### src/rtl/sd_wrr_pkg.sv
// Shared constants and types for the weighted round-robin srdy/drdy mux.
package sd_wrr_pkg;

  localparam int unsigned STAT_W     = 16;
  // A programmed weight of zero still earns one transfer per turn.
  localparam int unsigned WEIGHT_MIN = 1;

  typedef enum logic {
    OWN_FREE = 1'b0,
    OWN_BUSY = 1'b1
  } own_state_t;

endpackage

### src/rtl/sd_rr_pick.sv
// Combinational round-robin search: first requester after last_i, wrapping, last_i itself last.
module sd_rr_pick #(
  parameter int unsigned inputs = 4
) (
  input  logic [inputs-1:0]         req_i,
  input  logic [$clog2(inputs)-1:0] last_i,
  output logic [inputs-1:0]         win_o
);

  localparam int unsigned IW = $clog2(inputs);

  int unsigned   idx;
  logic [IW-1:0] sel;
  logic          found;

  always_comb begin
    win_o = '0;
    found = 1'b0;
    idx   = 0;
    sel   = '0;
    for (int unsigned k = 1; k <= inputs; k++) begin
      idx = 32'(last_i) + k;
      if (idx >= inputs) idx = idx - inputs;
      sel = IW'(idx);
      if (!found && req_i[sel]) begin
        win_o[sel] = 1'b1;
        found      = 1'b1;
      end
    end
  end

endmodule

### src/rtl/sd_wrr_mux.sv
// Weighted round-robin N:1 srdy/drdy mux with a one-entry output register.
// Define SD_WRR_STATS_EN to build the per-requester saturating transfer counters.
module sd_wrr_mux
  import sd_wrr_pkg::*;
#(
  parameter int unsigned width     = 8,
  parameter int unsigned inputs    = 4,
  parameter int unsigned weight_sz = 4
) (
  input  logic                        clk,
  input  logic                        reset,
  input  logic [inputs-1:0]           c_srdy,
  output logic [inputs-1:0]           c_drdy,
  input  logic [inputs*width-1:0]     c_data,
  input  logic [inputs*weight_sz-1:0] weights,
  output logic                        p_srdy,
  input  logic                        p_drdy,
  output logic [width-1:0]            p_data,
  output logic [inputs-1:0]           p_grant,
  output logic [inputs*STAT_W-1:0]    stat_cnt
);

  localparam int unsigned IW = $clog2(inputs);
  typedef logic [IW-1:0] idx_t;
  localparam idx_t LAST_IDX = idx_t'(inputs - 1);

  own_state_t           own_q, own_d;
  idx_t                 cur_q, cur_d;
  logic [weight_sz-1:0] credit_q, credit_d;
  logic                 p_srdy_q, p_srdy_d;
  logic [width-1:0]     p_data_q, p_data_d;

  logic [width-1:0]     data_arr [inputs];
  logic [weight_sz-1:0] wt_arr   [inputs];
  logic [inputs-1:0]    pick, grant;
  idx_t                 gidx;
  logic                 hold, slot_free, xfer;
  logic [weight_sz-1:0] wload;

  sd_rr_pick #(.inputs(inputs)) u_pick (
    .req_i  (c_srdy),
    .last_i (cur_q),
    .win_o  (pick)
  );

  always_comb begin
    for (int unsigned i = 0; i < inputs; i++) begin
      data_arr[i] = c_data[i*width +: width];
      wt_arr[i]   = weights[i*weight_sz +: weight_sz];
    end
  end

  // The owner keeps the grant while it still has credit and keeps requesting.
  always_comb begin
    hold  = (own_q == OWN_BUSY) && c_srdy[cur_q];
    grant = '0;
    if (!reset) begin
      if (hold) grant[cur_q] = 1'b1;
      else      grant        = pick;
    end
    gidx = '0;
    for (int unsigned i = 0; i < inputs; i++) begin
      if (grant[i]) gidx = idx_t'(i);
    end
    slot_free = !p_srdy_q || p_drdy;
    c_drdy    = grant & {inputs{slot_free}};
    xfer      = |(c_drdy & c_srdy);
    wload     = (wt_arr[gidx] == '0) ? weight_sz'(WEIGHT_MIN) : wt_arr[gidx];
  end

  // Credit counts the extra transfers left; the one that exhausts it releases ownership.
  always_comb begin
    own_d    = own_q;
    cur_d    = cur_q;
    credit_d = credit_q;
    if ((own_q == OWN_BUSY) && !c_srdy[cur_q]) begin
      own_d    = OWN_FREE;
      credit_d = '0;
    end
    if (xfer) begin
      if (hold) begin
        credit_d = (credit_q == '0) ? '0 : credit_q - weight_sz'(1);
        own_d    = ((credit_q == '0) || (credit_q == weight_sz'(1))) ? OWN_FREE : OWN_BUSY;
      end else begin
        cur_d    = gidx;
        credit_d = wload - weight_sz'(1);
        own_d    = (wload == weight_sz'(1)) ? OWN_FREE : OWN_BUSY;
      end
    end
  end

  always_comb begin
    p_srdy_d = p_srdy_q;
    p_data_d = p_data_q;
    if (xfer) begin
      p_srdy_d = 1'b1;
      p_data_d = data_arr[gidx];
    end else if (p_drdy) begin
      p_srdy_d = 1'b0;
    end
  end

  always_ff @(posedge clk) begin
    if (reset) begin
      own_q    <= OWN_FREE;
      cur_q    <= LAST_IDX;
      credit_q <= '0;
      p_srdy_q <= 1'b0;
      p_data_q <= '0;
    end else begin
      own_q    <= own_d;
      cur_q    <= cur_d;
      credit_q <= credit_d;
      p_srdy_q <= p_srdy_d;
      p_data_q <= p_data_d;
    end
  end

  assign p_srdy  = p_srdy_q;
  assign p_data  = p_data_q;
  assign p_grant = grant;

`ifdef SD_WRR_STATS_EN
  logic [STAT_W-1:0] stat_q [inputs];

  always_ff @(posedge clk) begin
    for (int unsigned i = 0; i < inputs; i++) begin
      if (reset) begin
        stat_q[i] <= '0;
      end else if (c_drdy[i] && c_srdy[i] && (stat_q[i] != '1)) begin
        stat_q[i] <= stat_q[i] + STAT_W'(1);
      end
    end
  end

  always_comb begin
    for (int unsigned i = 0; i < inputs; i++) begin
      stat_cnt[i*STAT_W +: STAT_W] = stat_q[i];
    end
  end
`else
  assign stat_cnt = '0;
`endif

endmodule

### config.mk
export PLATFORM = asap7
export DESIGN_NAME = sd_wrr_mux
export DESIGN_NICKNAME = d
export VERILOG_FILES = /design/src/rtl/sd_wrr_pkg.sv /design/src/rtl/sd_rr_pick.sv /design/src/rtl/sd_wrr_mux.sv
export SDC_FILE = /design/constraint.sdc
export NUM_CORES = 1
export LEC_CHECK = 0
export BUFFER_PORTS_ARGS = -buffer_cell BUFx2_ASAP7_75t_R
export CAP_MARGIN = 15
export CORE_AREA = 1.5 1.5 11 11.2
export CORNER = BC
export DETAILED_ROUTE_END_ITERATION = 10
export DIE_AREA = 0 0 12.5 12.7
export GPL_TIMING_DRIVEN = 0
export PLACE_DENSITY = 0.7
export SLEW_MARGIN = 10
export SYNTH_ARGS = -nofsm -noshare
export SYNTH_HDL_FRONTEND = slang
export SYNTH_SLANG_ARGS = --single-unit
### constraint.sdc
# times in ps, capacitances in fF
create_clock -name clk -period 315 [get_ports clk]
set_input_delay 47.25 -clock clk [delete_from_list [all_inputs] [get_ports clk]]
set_output_delay 47.25 -clock clk [all_outputs]
set_load 5 [all_outputs]
* Word level (Yosys, flattened, before mapping) *
Cells that the tools add are included.

storage, ports and cells
  output and inout bits = 81
  word-level logic and storage cells = 116
  bits of input ports = 55
  register bits = 16

operators by class
  $lt $le $gt $ge = 15
  bitwise gates (word level) = 7
  equal/unequal tests = 2
  $add $sub $neg = 10
  mux-type cells = 54
  reductions and logical operators = 23

operators by type and width
  kind                 count
  $mux 4               13
  $mux 1               21
  $bmux 8 s2           1
  $mux 8               2
  $lt 2x3->1 const B   5
  $ge 3x3->1 const B   4
  $mux 2               6
  $or 4x4->4           3
  $bmux 1 s2           5
  $demux 1 s2          5
  $ge 2x1->1 const B   5
  $logic_and 1x1->1    10
  $and 4x4->4          2
  $bmux 4 s2           1
  $eq 4x1->1 const B   2
  $logic_not 4->1      2
  $sub 2x1->2 const B  4
  $sub 4x1->4 const B  2
  $add 2x2->3 const B  2
  $logic_not 1->1      5
  $add 2x3->4 const B  1
  $ge 4x3->1 const B   1
  $reduce_bool 2->1    2
  $reduce_or 4->1      1
  other kinds (5)      6

* Depth between registers and ports, before layout *
Gate-level depths: netlist of the first run.

  word-level depth = 30
  mapped depth = 13
  mapped depth without buffers = 11

* Cells and area by module *
From an unflattened synthesis of the first run, not the netlist that was laid out.

unflattened totals
  cells, all modules = 287
  area total of the unflattened synthesis = 29.189 um^2

modules (own cells, without submodules)
  module      sequential area each (um^2)  times used  cells an instance  area an instance (um^2)
  sd_wrr_mux  4.666                        1           266                27.192
  sd_rr_pick  0.000                        1           21                 1.997

* Worst setup path before layout of the first run *
OpenSTA, ideal clock, no wires.

  path kind = flip-flop to flip-flop
  start = reg cur_q[1]
  end = reg credit_q[0]
  path buffers = 2
  stages on the path, launching flop included = 13
  slack = 26.1 ps
  setup time = 15.0 ps
  arrival time = 273.8 ps
  data required time = 300.0 ps
  period minus slack after synthesis = 288.9 ps
  cell sequence = DFFHQNx1 -> NAND2x1 -> OAI21x1 -> AOI22x1 -> BUFx3 -> OAI21x1 -> NAND2x1 -> BUFx2 -> AOI21x1 -> AO21x2 -> NAND3x1 -> AND4x1 -> OA21x2

on the way
  word-level cells in the longest chain between the ends = 29
  elaborated cells on any way between the ends = 88
  those cells by class = add/sub: 9; order compare: 14; mux: 42; bitwise: 6; reduce/logical: 17

RTL lines
  what                                                                  line               source
  from (decl)                                                           sd_wrr_mux.sv:28   idx_t cur_q, cur_d;
  from (signal assigned)                                                sd_wrr_mux.sv:112  cur_q <= cur_d;
  parallel branches: the longest is 29 deep, another holds $add 2x1->3  n/a
  to (signal assigned)                                                  sd_wrr_mux.sv:113  credit_q <= credit_d;
  to (decl)                                                             sd_wrr_mux.sv:29   logic [weight_sz-1:0] credit_q, credit_d;

Several ways; the timed one is not identified. The select of a mux whose other input is x is not followed.
A chain may end at the register's enable or synchronous reset.

* Worst setup path after layout of the first run *
  start = reg cur_q[1]
  end = out c_drdy[1]

on the way
  word-level cells in the longest chain between the ends = 18
  elaborated cells on any way between the ends = 71
  those cells by class = add/sub: 8; order compare: 14; mux: 33; bitwise: 4; reduce/logical: 12

RTL lines
  what                                                                  line              source
  parallel branches: the longest is 15 deep, another holds $add 2x1->3  n/a
  $mux 4 *                                                              sd_wrr_mux.sv:58  if (hold) grant[cur_q] = 1'b1;
  $mux 4 *                                                              sd_wrr_mux.sv:57  if (!reset) begin
  $and 4x4->4 *                                                         sd_wrr_mux.sv:66  c_drdy = grant & {inputs{slot_free}};
  to (decl)                                                             sd_wrr_mux.sv:13  output logic [inputs-1:0] c_drdy,

Every way passes the cells marked *. The select of a mux whose other input is x is not followed.

==> run metrics, run 1 <==
area added between synthesis and finish=36.0%; Post-Syn Instances=300; Seq/Total Area, Yosys=0.154; CP Buf/Inv Count=4; commonest cells in the synthesized netlist=BUFx2, AO21x1, INVx1, AND3x1, DFFHQNx1; Top Family by Delay on Critical Path=buffers and inverters; core area=between 80 and 90 um2; fraction of layout instances using a drive strength above 1=0.506; hold_buf cts=0; gr usage total=0.0640; die area=roughly 160 um2; gpl congestion=0.517; Reg2Reg Setup Slack=between 8 and 9 ps; Slowest cell on crit path=DFFHQNx2; Leak=between 20 and 30 nW; f_max=approximately 3300 MHz; reg2reg start=cur_q[1]$_SDFFE_PP1P_; total global routing overflow=0; crit path cell chain=BUFx3, OR5x1, AND2x2, AND3x1, OA21x2, BUFx3, BUFx6f, NOR2x1, BUFx3; yosys synthesis warning count=1; mapped cell area=a little over 30 um2; WL per Instance=1.71 um; DIE HEIGHT=about 13 um; Clock Root Buffer=BUFx2; area leader, netlist=BUFx2; DP Wirelength=~760 um; Hold WC Path Type=in2reg; RSZ-0062 raised after global routing=yes; Fillers=~530; via count=between 2000 and 3000; antenna cell count=0; Finished Cell Area=~40 um2; Initial Util=0.339; drt via density=5.64; drt drc=0; CP dominant cell by count=BUFx3; largest cells by area after synthesis=BUFx2, DFFHQNx1, AO21x1; critical path depth in cells=9; I/O pin total=roughly 140; worst hold path depth=3; critical path endpoint category=output pin; Post-Place Cells=approximately 500; FP Rows=35; Setup-failing EPs final=0; Worst-Skew Late Latency=32 ps; Worst Reg-to-Reg Cells=12; maxcap violations=0; 1st-iter DRT viols=a little over 90; Most used DFF post-synth=DFFHQNx1; Worst-path clk slew=21 ps; WP data arrival=between 200 and 300 ps; Yosys reg bits=16; data required time of the critical path=268 ps; most common cell in the netlist=BUFx2; antenna-violating nets left=0; R2R Path End=credit_q[1]$_SDFFE_PP0P_; maximum vdd drop=5980 uV; nets@finish=between 400 and 500; CP max stage delay=about 60 ps; status=finished clean; CTS tree=built; Setup Skew=approximately 2.4 ps; hold endpoint=credit_q[3]$_SDFFE_PP0P_; largest net degree at the start of global routing=20; final wirelength=a little under 900 um; Final Instance Count excl. Fillers=roughly 510; Mapped Avg Cell Area=a little over 0.1 um2; fraction of registers with async set/reset=0; clock sinks=16; DP Worst Slack=-3.22 ps; CP max FO=10; Synth cell types=33; final worst setup slack=7.76 ps; clock period minus worst slack=a little over 300 ps; first-pass GRT wire length=around 1300 um; Slew @ Worst Pin=around 62 ps; Area after DPL=between 40 and 50 um2; Synth top area share=0.171; H-tree depth=1; PwrDens=between 20000 and 25000 mW/mm2; Max Transition Viols Final=0; vias in the first global route=about 2700; crit path kind=reg2out; Final Hold Viols=0; DR pass1 iterations=3; Die W=roughly 13 um; min-delay src=reset; CTS max path bufs=2; Period Utilization, post-route=0.975; Startpoint Class=flip-flop; CTS buffer count=3; max_slew headroom=0.805; count of input and output buffers=71
layer usage:
| layer | global-route usage | routed length, um | share of wire |
|---|---|---|---|
| M2 | 0.136 | 298 | 0.34 |
| M3 | 0.122 | 403 | 0.46 |
| M4 | 0.0189 | 86 | 0.099 |
| M5 | 0.0363 | 79 | 0.091 |
| M6 | 0 | 0 | 0 |
| M7 | 0 | 0 | 0 |
sequential cells by signal, indices dropped and copies added, names as in the netlist:
signal	count
p_data	8
credit_q	4
cur_q	2
own_q	1
p_srdy	1
through the flow:
step	hold slack (ps)	util	total power, mW	setup TNS [ps]
floorplan	48.4	-	0.779	0
global placement	50.5	0.451	0.877	-1.85
detailed placement	50.4	0.451	0.881	-3.22
CTS	45.4	0.458	0.936	0
global route	46.1	0.461	0.984	-0.414
finish	46.3	0.461	0.949	0
final cells by class:
class,instances,area [um2],area share
inverters,26,1.20,0.0290
repair buffers,74,5.53,0.134
multi-input cells,177,18.4,0.447
flip-flops and latches,16,4.69,0.114
well taps,70,2.04,0.0495
clock buffers,4,0.335,0.00814
plain buffers,78,6.21,0.151
tie cells,64,2.80,0.0679
layout by cell type (no fill, tap or decap):
cell      instances
INVx3             1
AOI21x1           3
AND4x1            4
AO31x2            2
NAND2x1          13
BUFx3             9
INVx1            23
OR4x1             2
AOI22x1           1
OA211x2          14
AO21x2            2
NAND2x2           1
OAI22x1           2
OR3x1            13
OR2x2            10
AO221x1           9
AO22x2            1
NOR2x1            9
DFFHQNx2          2
OAI21x1           7
OR2x6             1
AND3x1           16
AO211x2           1
TIELOx1          64
INVx2             2
AOI211x1          3
NAND3x1           1
OA21x2           13
BUFx2           140
BUFx6f            4
BUFx4f            2
AO21x1           31
BUFx12f           1
DFFHQNx1         14
OA22x2            3
OR5x1             2
AND2x2           13
worst reg2reg max path, stage by stage (launching register included):
cell and delay [ps]:
DFFHQNx2 59, OR2x2 24, OA21x2 15, AOI22x1 15, BUFx6f 17, BUFx4f 19
AO31x2 19, AO21x1 20, AND4x1 29, OR2x6 22, OAI21x1 20, OA22x2 27
AOI211x1 10
report_power, final:
part | switching (mW) | internal, mW
clock network | 0.0250 | 0.0205
logic | 0.378 | 0.346
registers | 0.0366 | 0.142
kinds of logic after synthesis:
| group | Yosys count | synth area share |
|---|---|---|
| other | 1 | 0.00144 |
| and+or+nand+nor | 85 | 0.256 |
| DFF | 16 | 0.154 |
| AOI/OAI and AO/OA | 92 | 0.350 |
| buffers and inverters | 106 | 0.239 |
worst max path at each step:
stage | slack, ps | from | end
3_5_place_dp | -3 | c_srdy[0] | credit_q[2]$_SDFFE_PP0P_
2_1_floorplan | 26 | cur_q[1]$_SDFFE_PP1P_ | credit_q[0]$_SDFFE_PP0P_
4_1_cts | 2 | cur_q[1]$_SDFFE_PP1P_ | c_drdy[1]
3_3_place_gp | -2 | c_srdy[0] | credit_q[2]$_SDFFE_PP0P_
6_report | 8 | cur_q[1]$_SDFFE_PP1P_ | c_drdy[1]
5_1_grt | -0.4 | cur_q[1]$_SDFFE_PP1P_ | c_drdy[1]
repair_timing:
action	4_1_cts	5_1_grt
endpoints found under the setup margin	3	7
pin swaps	1	3
setup buffers	2	1
resized for setup	6	9
Power figures use the tool's default switching activity.
==> run 2: changes to the inputs <==
ABC_AREA = 1   (was unset)
CORE_AREA = 1.5 1.5 11.9 12.1   (was 1.5 1.5 11 11.2)
DIE_AREA = 0 0 13.4 13.6   (was 0 0 12.5 12.7)
PLACE_DENSITY = 0.68   (was 0.7)
SYNTH_HIERARCHICAL = 1   (was unset)
SYNTH_MINIMUM_KEEP_SIZE = 0   (was unset)
==> run metrics, run 2 <==
CP max FO=7 (-3); Fillers=590 (+12%); Worst-Skew Late Latency=32 ps (about the same); mapped cell area=36.8 um2 (+21%); WP data arrival=306 ps (+46 ps); CTS buffer count=3 (unchanged); clock sinks=16 (unchanged); crit path cell chain=BUFx6f, INVx6, BUFx12f, NOR2x2, NAND2x2, NAND2x2, NOR2x2, NAND2x2, INVx4, NAND3x1, NAND2x2, INVx1, AOI21x1, OAI21x1, BUFx6f, NOR2x2, BUFx3; clock period minus worst slack=353 ps (+46.1 ps); PwrDens=30800 mW/mm2 (+34%); status=finished, violations left; worst hold path depth=2 (-1); Most used DFF post-synth=DFFHQNx1; Hold WC Path Type=in2reg; drt drc=0 (unchanged); core area=106 um2 (+19%); Slew @ Worst Pin=75.0 ps (+12.5 ps); max_slew headroom=0.766 (-0.0392); Post-Syn Instances=353 (+18%); Final Hold Viols=0 (unchanged); RSZ-0062 raised after global routing=yes; CP max stage delay=41 ps (-17 ps); DR pass1 iterations=3 (unchanged); Synth top area share=0.155 (-0.0155); Seq/Total Area, Yosys=0.127 (-0.0272); FP Rows=38 (+8.6%); area leader, netlist=OA21x2; via count=3242 (+13%); yosys synthesis warning count=33 (+32); crit path kind=reg2out; Leak=37.1 nW (+39%); Worst-path clk slew=20 ps (about the same); Post-Place Cells=562 (+12%); most common cell in the netlist=BUFx2; DIE HEIGHT=13.6 um (+7.1%); Startpoint Class=flip-flop; vias in the first global route=3170 (+15%); Setup Skew=1.83 ps (-0.589 ps); die area=182 um2 (+15%); total global routing overflow=0 (unchanged); Period Utilization, post-route=1.12 (+0.146); Final Instance Count excl. Fillers=607 (+19%); 1st-iter DRT viols=32 (-66%); critical path endpoint category=output pin; Mapped Avg Cell Area=0.104 um2 (+3.2%); DP Wirelength=812 um (+6.6%); area added between synthesis and finish=44.9%; most common cell after layout, fill and taps aside=BUFx2; largest cells by area after synthesis=OA21x2, BUFx2, DFFHQNx1; Max Transition Viols Final=0 (unchanged); maxcap violations=0 (unchanged); Synth cell types=32 (-3.0%); setup_tns=-687 ps (-687 ps); Reg2Reg Setup Slack=-38 ps (-46 ps); max reg flops=8 (unchanged); final worst setup slack=-38.3 ps (-46.1 ps); failing checks=setup timing; Setup-failing EPs final=24 (+24); count of input and output buffers=70 (-1.4%); CTS tree=built; Initial Util=0.346 (+0.00654); Yosys reg bits=16 (unchanged); Clock Root Buffer=BUFx2; H-tree depth=1 (unchanged); CTS max path bufs=2 (unchanged); fraction of registers with async set/reset=0 (unchanged); WL per Instance=1.63 um (-4.2%); fraction of layout instances using a drive strength above 1=0.573 (+0.0668); maximum vdd drop=8710 uV (+46%); Die W=13.4 um (+7.2%); gr usage total=0.0652 (+0.00113); largest net degree at the start of global routing=12 (-40%); final wirelength=992 um (+14%); nets@finish=588 (+19%); antenna cell count=0 (unchanged); first-pass GRT wire length=1550 um (+17%); CP dominant cell by count=NAND2x2; Power, Total=1.64 mW (+73%); gpl congestion=0.558 (+8.0%); I/O pin total=136 (unchanged); commonest non-fill, non-tap cells in the layout=BUFx2, TIELOx1, OA21x2, BUFx3, INVx1; Post-Route Utilization=0.501 (+0.0398); commonest cells in the synthesized netlist=BUFx2, OA21x2, INVx1, NOR2x1, NAND2x1; antenna-violating nets left=0 (unchanged); drt via density=5.34 (-5.3%); Worst Reg-to-Reg Cells=22 (+10); data required time of the critical path=268 ps (about the same); Slowest cell on crit path=DFFHQNx1; hold_buf cts=0 (unchanged); f_max=2830 MHz (-13%)
## run 2: report_power, final
group / switching (mW) / total, mW / internal, mW
sequential: 0.0182 / 0.154 / 0.136
clock: 0.0240 / 0.0370 / 0.0130
combinational: 0.770 / 1.45 / 0.679
total: 0.812 / 1.64 / 0.828
## run 2: area by class of cell
cell class | count | area (um2) | share of cell area
multi-input combinational | 217 | 25.0 | 0.468
timing repair buffer | 112 | 9.75 | 0.183
buffer | 76 | 6.21 | 0.116
sequential | 16 | 4.67 | 0.0875
tie | 64 | 2.80 | 0.0525
inverter | 42 | 2.41 | 0.0451
tap | 76 | 2.22 | 0.0416
clock buffer | 3 | 0.219 | 0.00410
timing repair inverter | 1 | 0.0875 | 0.00164
## run 2: kinds of logic after synthesis
family,Yosys count,share of synthesized area
other,1,0.00119
DFF,16,0.127
buffers and inverters,119,0.227
and+or+nand+nor,99,0.296
xor gates and xnor gates,1,0.00436
AOI/OAI and AO/OA,117,0.344
## run 2: stage by stage
step	hold WS (ps)	setup WS, ps	instance area (um2)
2_1_floorplan	46.8	-47.7	40.0
3_5_place_dp	47.9	-71.0	47.4
4_1_cts	33.0	-37.9	52.1
3_3_place_gp	47.7	-68.2	47.4
5_1_grt	33.3	-52.6	53.3
6_report	33.9	-38.3	53.3
## run 2: per-layer routing
| metal | vias up | GRT usage | part of all wire | routed length [um] |
|---|---|---|---|---|
| M3 | 208 | 0.128 | 0.45 | 450 |
| M2 | 1612 | 0.133 | 0.37 | 364 |
| M4 | 55 | 0.0359 | 0.12 | 123 |
| M7 | - | 0 | 0 | 0 |
| M5 | 0 | 0.0202 | 0.053 | 53 |
| M6 | 0 | 0 | 0 | 0 |
| M1 | 1367 | - | - | - |
## run 2: path summary, 6_finish.rpt
path / from / endpoint
hold / removal: reset / credit_q[1]$_SDFFE_PP0P_
setup reg to reg: cur_q[1]$_SDFFE_PP1P_ / credit_q[1]$_SDFFE_PP0P_
setup / recovery: cur_q[1]$_SDFFE_PP1P_ / c_drdy[2]
hold reg to reg: credit_q[1]$_SDFFE_PP0P_ / credit_q[1]$_SDFFE_PP0P_
## run 2: critical path: cells and delay by family (launching register included)
family,cells,cell delay (ps)
buffers and inverters,7,95
and+or+nand+nor,8,101
DFF,1,41
AOI/OAI and AO/OA,2,30
## run 2: what timing repair did
action                     CTS  global route
setup endpoints to repair   24            24
pin swaps                   31            14
gates cloned                 1             2
gates resized for setup     47             6
setup buffers               30            10
==> run 3: changes to the inputs <==
CTS_CLUSTER_SIZE = 10   (was unset)
PLACE_DENSITY = 0.71   (was 0.68)
TNS_END_PERCENT = 20   (was unset)
clock period = 310 ps   (was 315 ps; I/O delays follow)
==> run metrics, run 3 (same netlist as run 2, synthesis figures left out) <==
antenna-violating nets left=0 (unchanged); Clock Power Share=0.024 (about the same); PwrDens=30700 mW/mm2 (about the same); internal power=791 uW (-4.5%); final worst setup slack=-45.2 ps (-6.87 ps); Post-Route Utilization=0.487 (-0.0147); crit path kind=reg2reg; CTS max path bufs=2 (unchanged); f_max=approximately 2800 MHz; Max Transition Viols Final=0 (unchanged); Die W=13.4 um (unchanged); WL per Instance=1.60 um (-1.9%); Slew @ Worst Pin=74.2 ps (-0.870 ps); Post-Place Cells=562 (unchanged); I/O pin total=136 (unchanged); FP Rows=38 (unchanged); DIE HEIGHT=13.6 um (unchanged); Final Instance Count excl. Fillers=594 (-2.1%); switching share of power=0.503 (+0.00755); M4 routed wirelength=136 um (+11%); RSZ-0062 raised after global routing=yes; clock sinks=16 (unchanged); Combinational Power Share=0.878 (-0.005); status=finished, violations left; WP data arrival=383 ps (+77 ps); CP max FO=6 (-1); Hold WC Path Type=in2reg; H-tree depth=1 (unchanged); critical path endpoint category=flip-flop; Finished Cell Area=51.8 um2 (-2.9%); gr usage total=0.0632 (-0.00194); Flop pwr share=0.098 (+0.004); total global routing overflow=0 (unchanged); Clock Root Buffer=BUFx2; Worst-Skew Late Latency=32 ps (about the same); commonest non-fill, non-tap cells in the layout=BUFx2, TIELOx1, OA21x2, INVx1, NOR2x1; maximum vdd drop=8870 uV (+1.8%); core area=106 um2 (unchanged); final wirelength=952 um (-4.0%); hold_buf cts=0 (unchanged); Setup Skew=2.29 ps (+0.456 ps); DR pass1 iterations=3 (unchanged); most common cell after layout, fill and taps aside=BUFx2; failing checks=setup timing; setup_tns=-869 ps (-181 ps); max_slew headroom=0.768 (+0.00272); M3 Wirelength=409 um (-9.1%); Startpoint Class=flip-flop; die area=182 um2 (unchanged); hold_ws=31.4 ps (-2.54 ps); data required time of the critical path=337 ps (+70 ps); Period Utilization, post-route=1.15; nets@finish=575 (-2.2%); first-pass GRT wire length=1510 um (-2.6%); area added between synthesis and finish=40.7%; max reg flops=8 (unchanged); CTS buffer count=3 (unchanged); vias in the first global route=3086 (-2.6%); 1st-iter DRT viols=37 (+16%); CTS tree=built; largest net degree at the start of global routing=12 (unchanged); antenna cell count=0 (unchanged); wl on M2=357 um (-1.9%); drt via density=5.29 (-0.96%); gpl congestion=0.574 (+2.8%); clock period minus worst slack=between 300 and 400 ps; via count=3142 (-3.1%); Worst-path clk slew=21 ps (about the same); maxcap violations=0 (unchanged); Area after DPL=47.3 um2 (about the same); Setup-failing EPs final=23 (-4.2%); Net Sw Power=799 uW (-1.5%); Initial Util=0.346 (unchanged); Final Hold Viols=0 (unchanged); fraction of layout instances using a drive strength above 1=0.558 (-0.0146); DP Wirelength=816 um (+0.55%); drt drc=0 (unchanged); count of input and output buffers=70 (unchanged); Leak=35.0 nW (-5.6%)
## run 3: cell count changes in the layout (fill, tap and decap cells not counted), moves of 2 or more
| cell | delta |
|---|---|
| INVx1 | +2 |
| NAND3x2 | -2 |
| BUFx3 | -10 |
| NAND3x1 | +2 |
| BUFx6f | -5 |
| BUFx2 | +2 |
## run 3: layout make-up
class | instances | area, um2
buffer | 76 | 6.17
clock buffer | 3 | 0.219
multi-input combinational | 217 | 24.9
timing repair buffer | 100 | 8.46
sequential | 16 | 4.67
inverter | 42 | 2.35
fill | 564 | 54.6
tie | 64 | 2.80
tap | 76 | 2.22
## run 3: repair_timing
item	in CTS	in global routing
pin swaps	36	14
gates resized for setup	38	1
setup buffers	28	2
endpoints found under the setup margin	24	24
## run 3: worst paths after layout
path                                                from                        to  slack [ps]  cells past startpoint
worst max register to register     cur_q[1]$_SDFFE_PP1P_     cur_q[0]$_SDFFE_PP1P_         -45                     24
worst min-delay path                               reset  credit_q[2]$_SDFFE_PP0P_          31                      2
worst max-delay path               cur_q[1]$_SDFFE_PP1P_     cur_q[0]$_SDFFE_PP1P_         -45                     24
worst min register to register  credit_q[0]$_SDFFE_PP0P_  credit_q[0]$_SDFFE_PP0P_          56                      3
## run 3: layer usage
layer | global-route usage | share of wire
M2 | 0.132 | 0.38
M3 | 0.118 | 0.43
M4 | 0.0407 | 0.14
M5 | 0.0193 | 0.051
M6 | 0 | 0
M7 | 0 | 0
## run 3: power groups by stage
stage               Clock (mW)  Combinational (mW)  Sequential (mW)
floorplan                    0                1.06            0.159
global placement             0                1.19            0.160
detailed placement           0                1.19            0.160
CTS                     0.0386                1.39            0.157
global route            0.0407                1.46            0.159
finish                  0.0380                1.40            0.156
## run 3: critical path, stage by stage (launching register included)
cell	delay, ps
DFFHQNx1	41
BUFx6f	16
INVx6	5
BUFx12f	14
NOR2x2	13
NAND2x2	10
NAND2x2	10
NOR2x2	12
NAND2x2	18
BUFx6f	17
NOR3x2	8
NOR2x1	13
NAND2x2	7
INVx2	6
AOI21x1	10
NAND2x2	20
BUFx3	18
NOR2x2	8
AND2x4	17
AOI21x1	15
NAND2x2	12
BUFx6f	16
AND2x4	16
OAI21x1	9
AO21x1	13
## run 3: per-stage QoR
| step | setup slack (ps) | power (mW) |
|---|---|---|
| after floorplan | -53.0 | 1.22 |
| after global placement | -74.9 | 1.35 |
| after detailed placement | -78.3 | 1.35 |
| after CTS | -44.6 | 1.58 |
| after global routing | -59.0 | 1.66 |
| final | -45.2 | 1.59 |
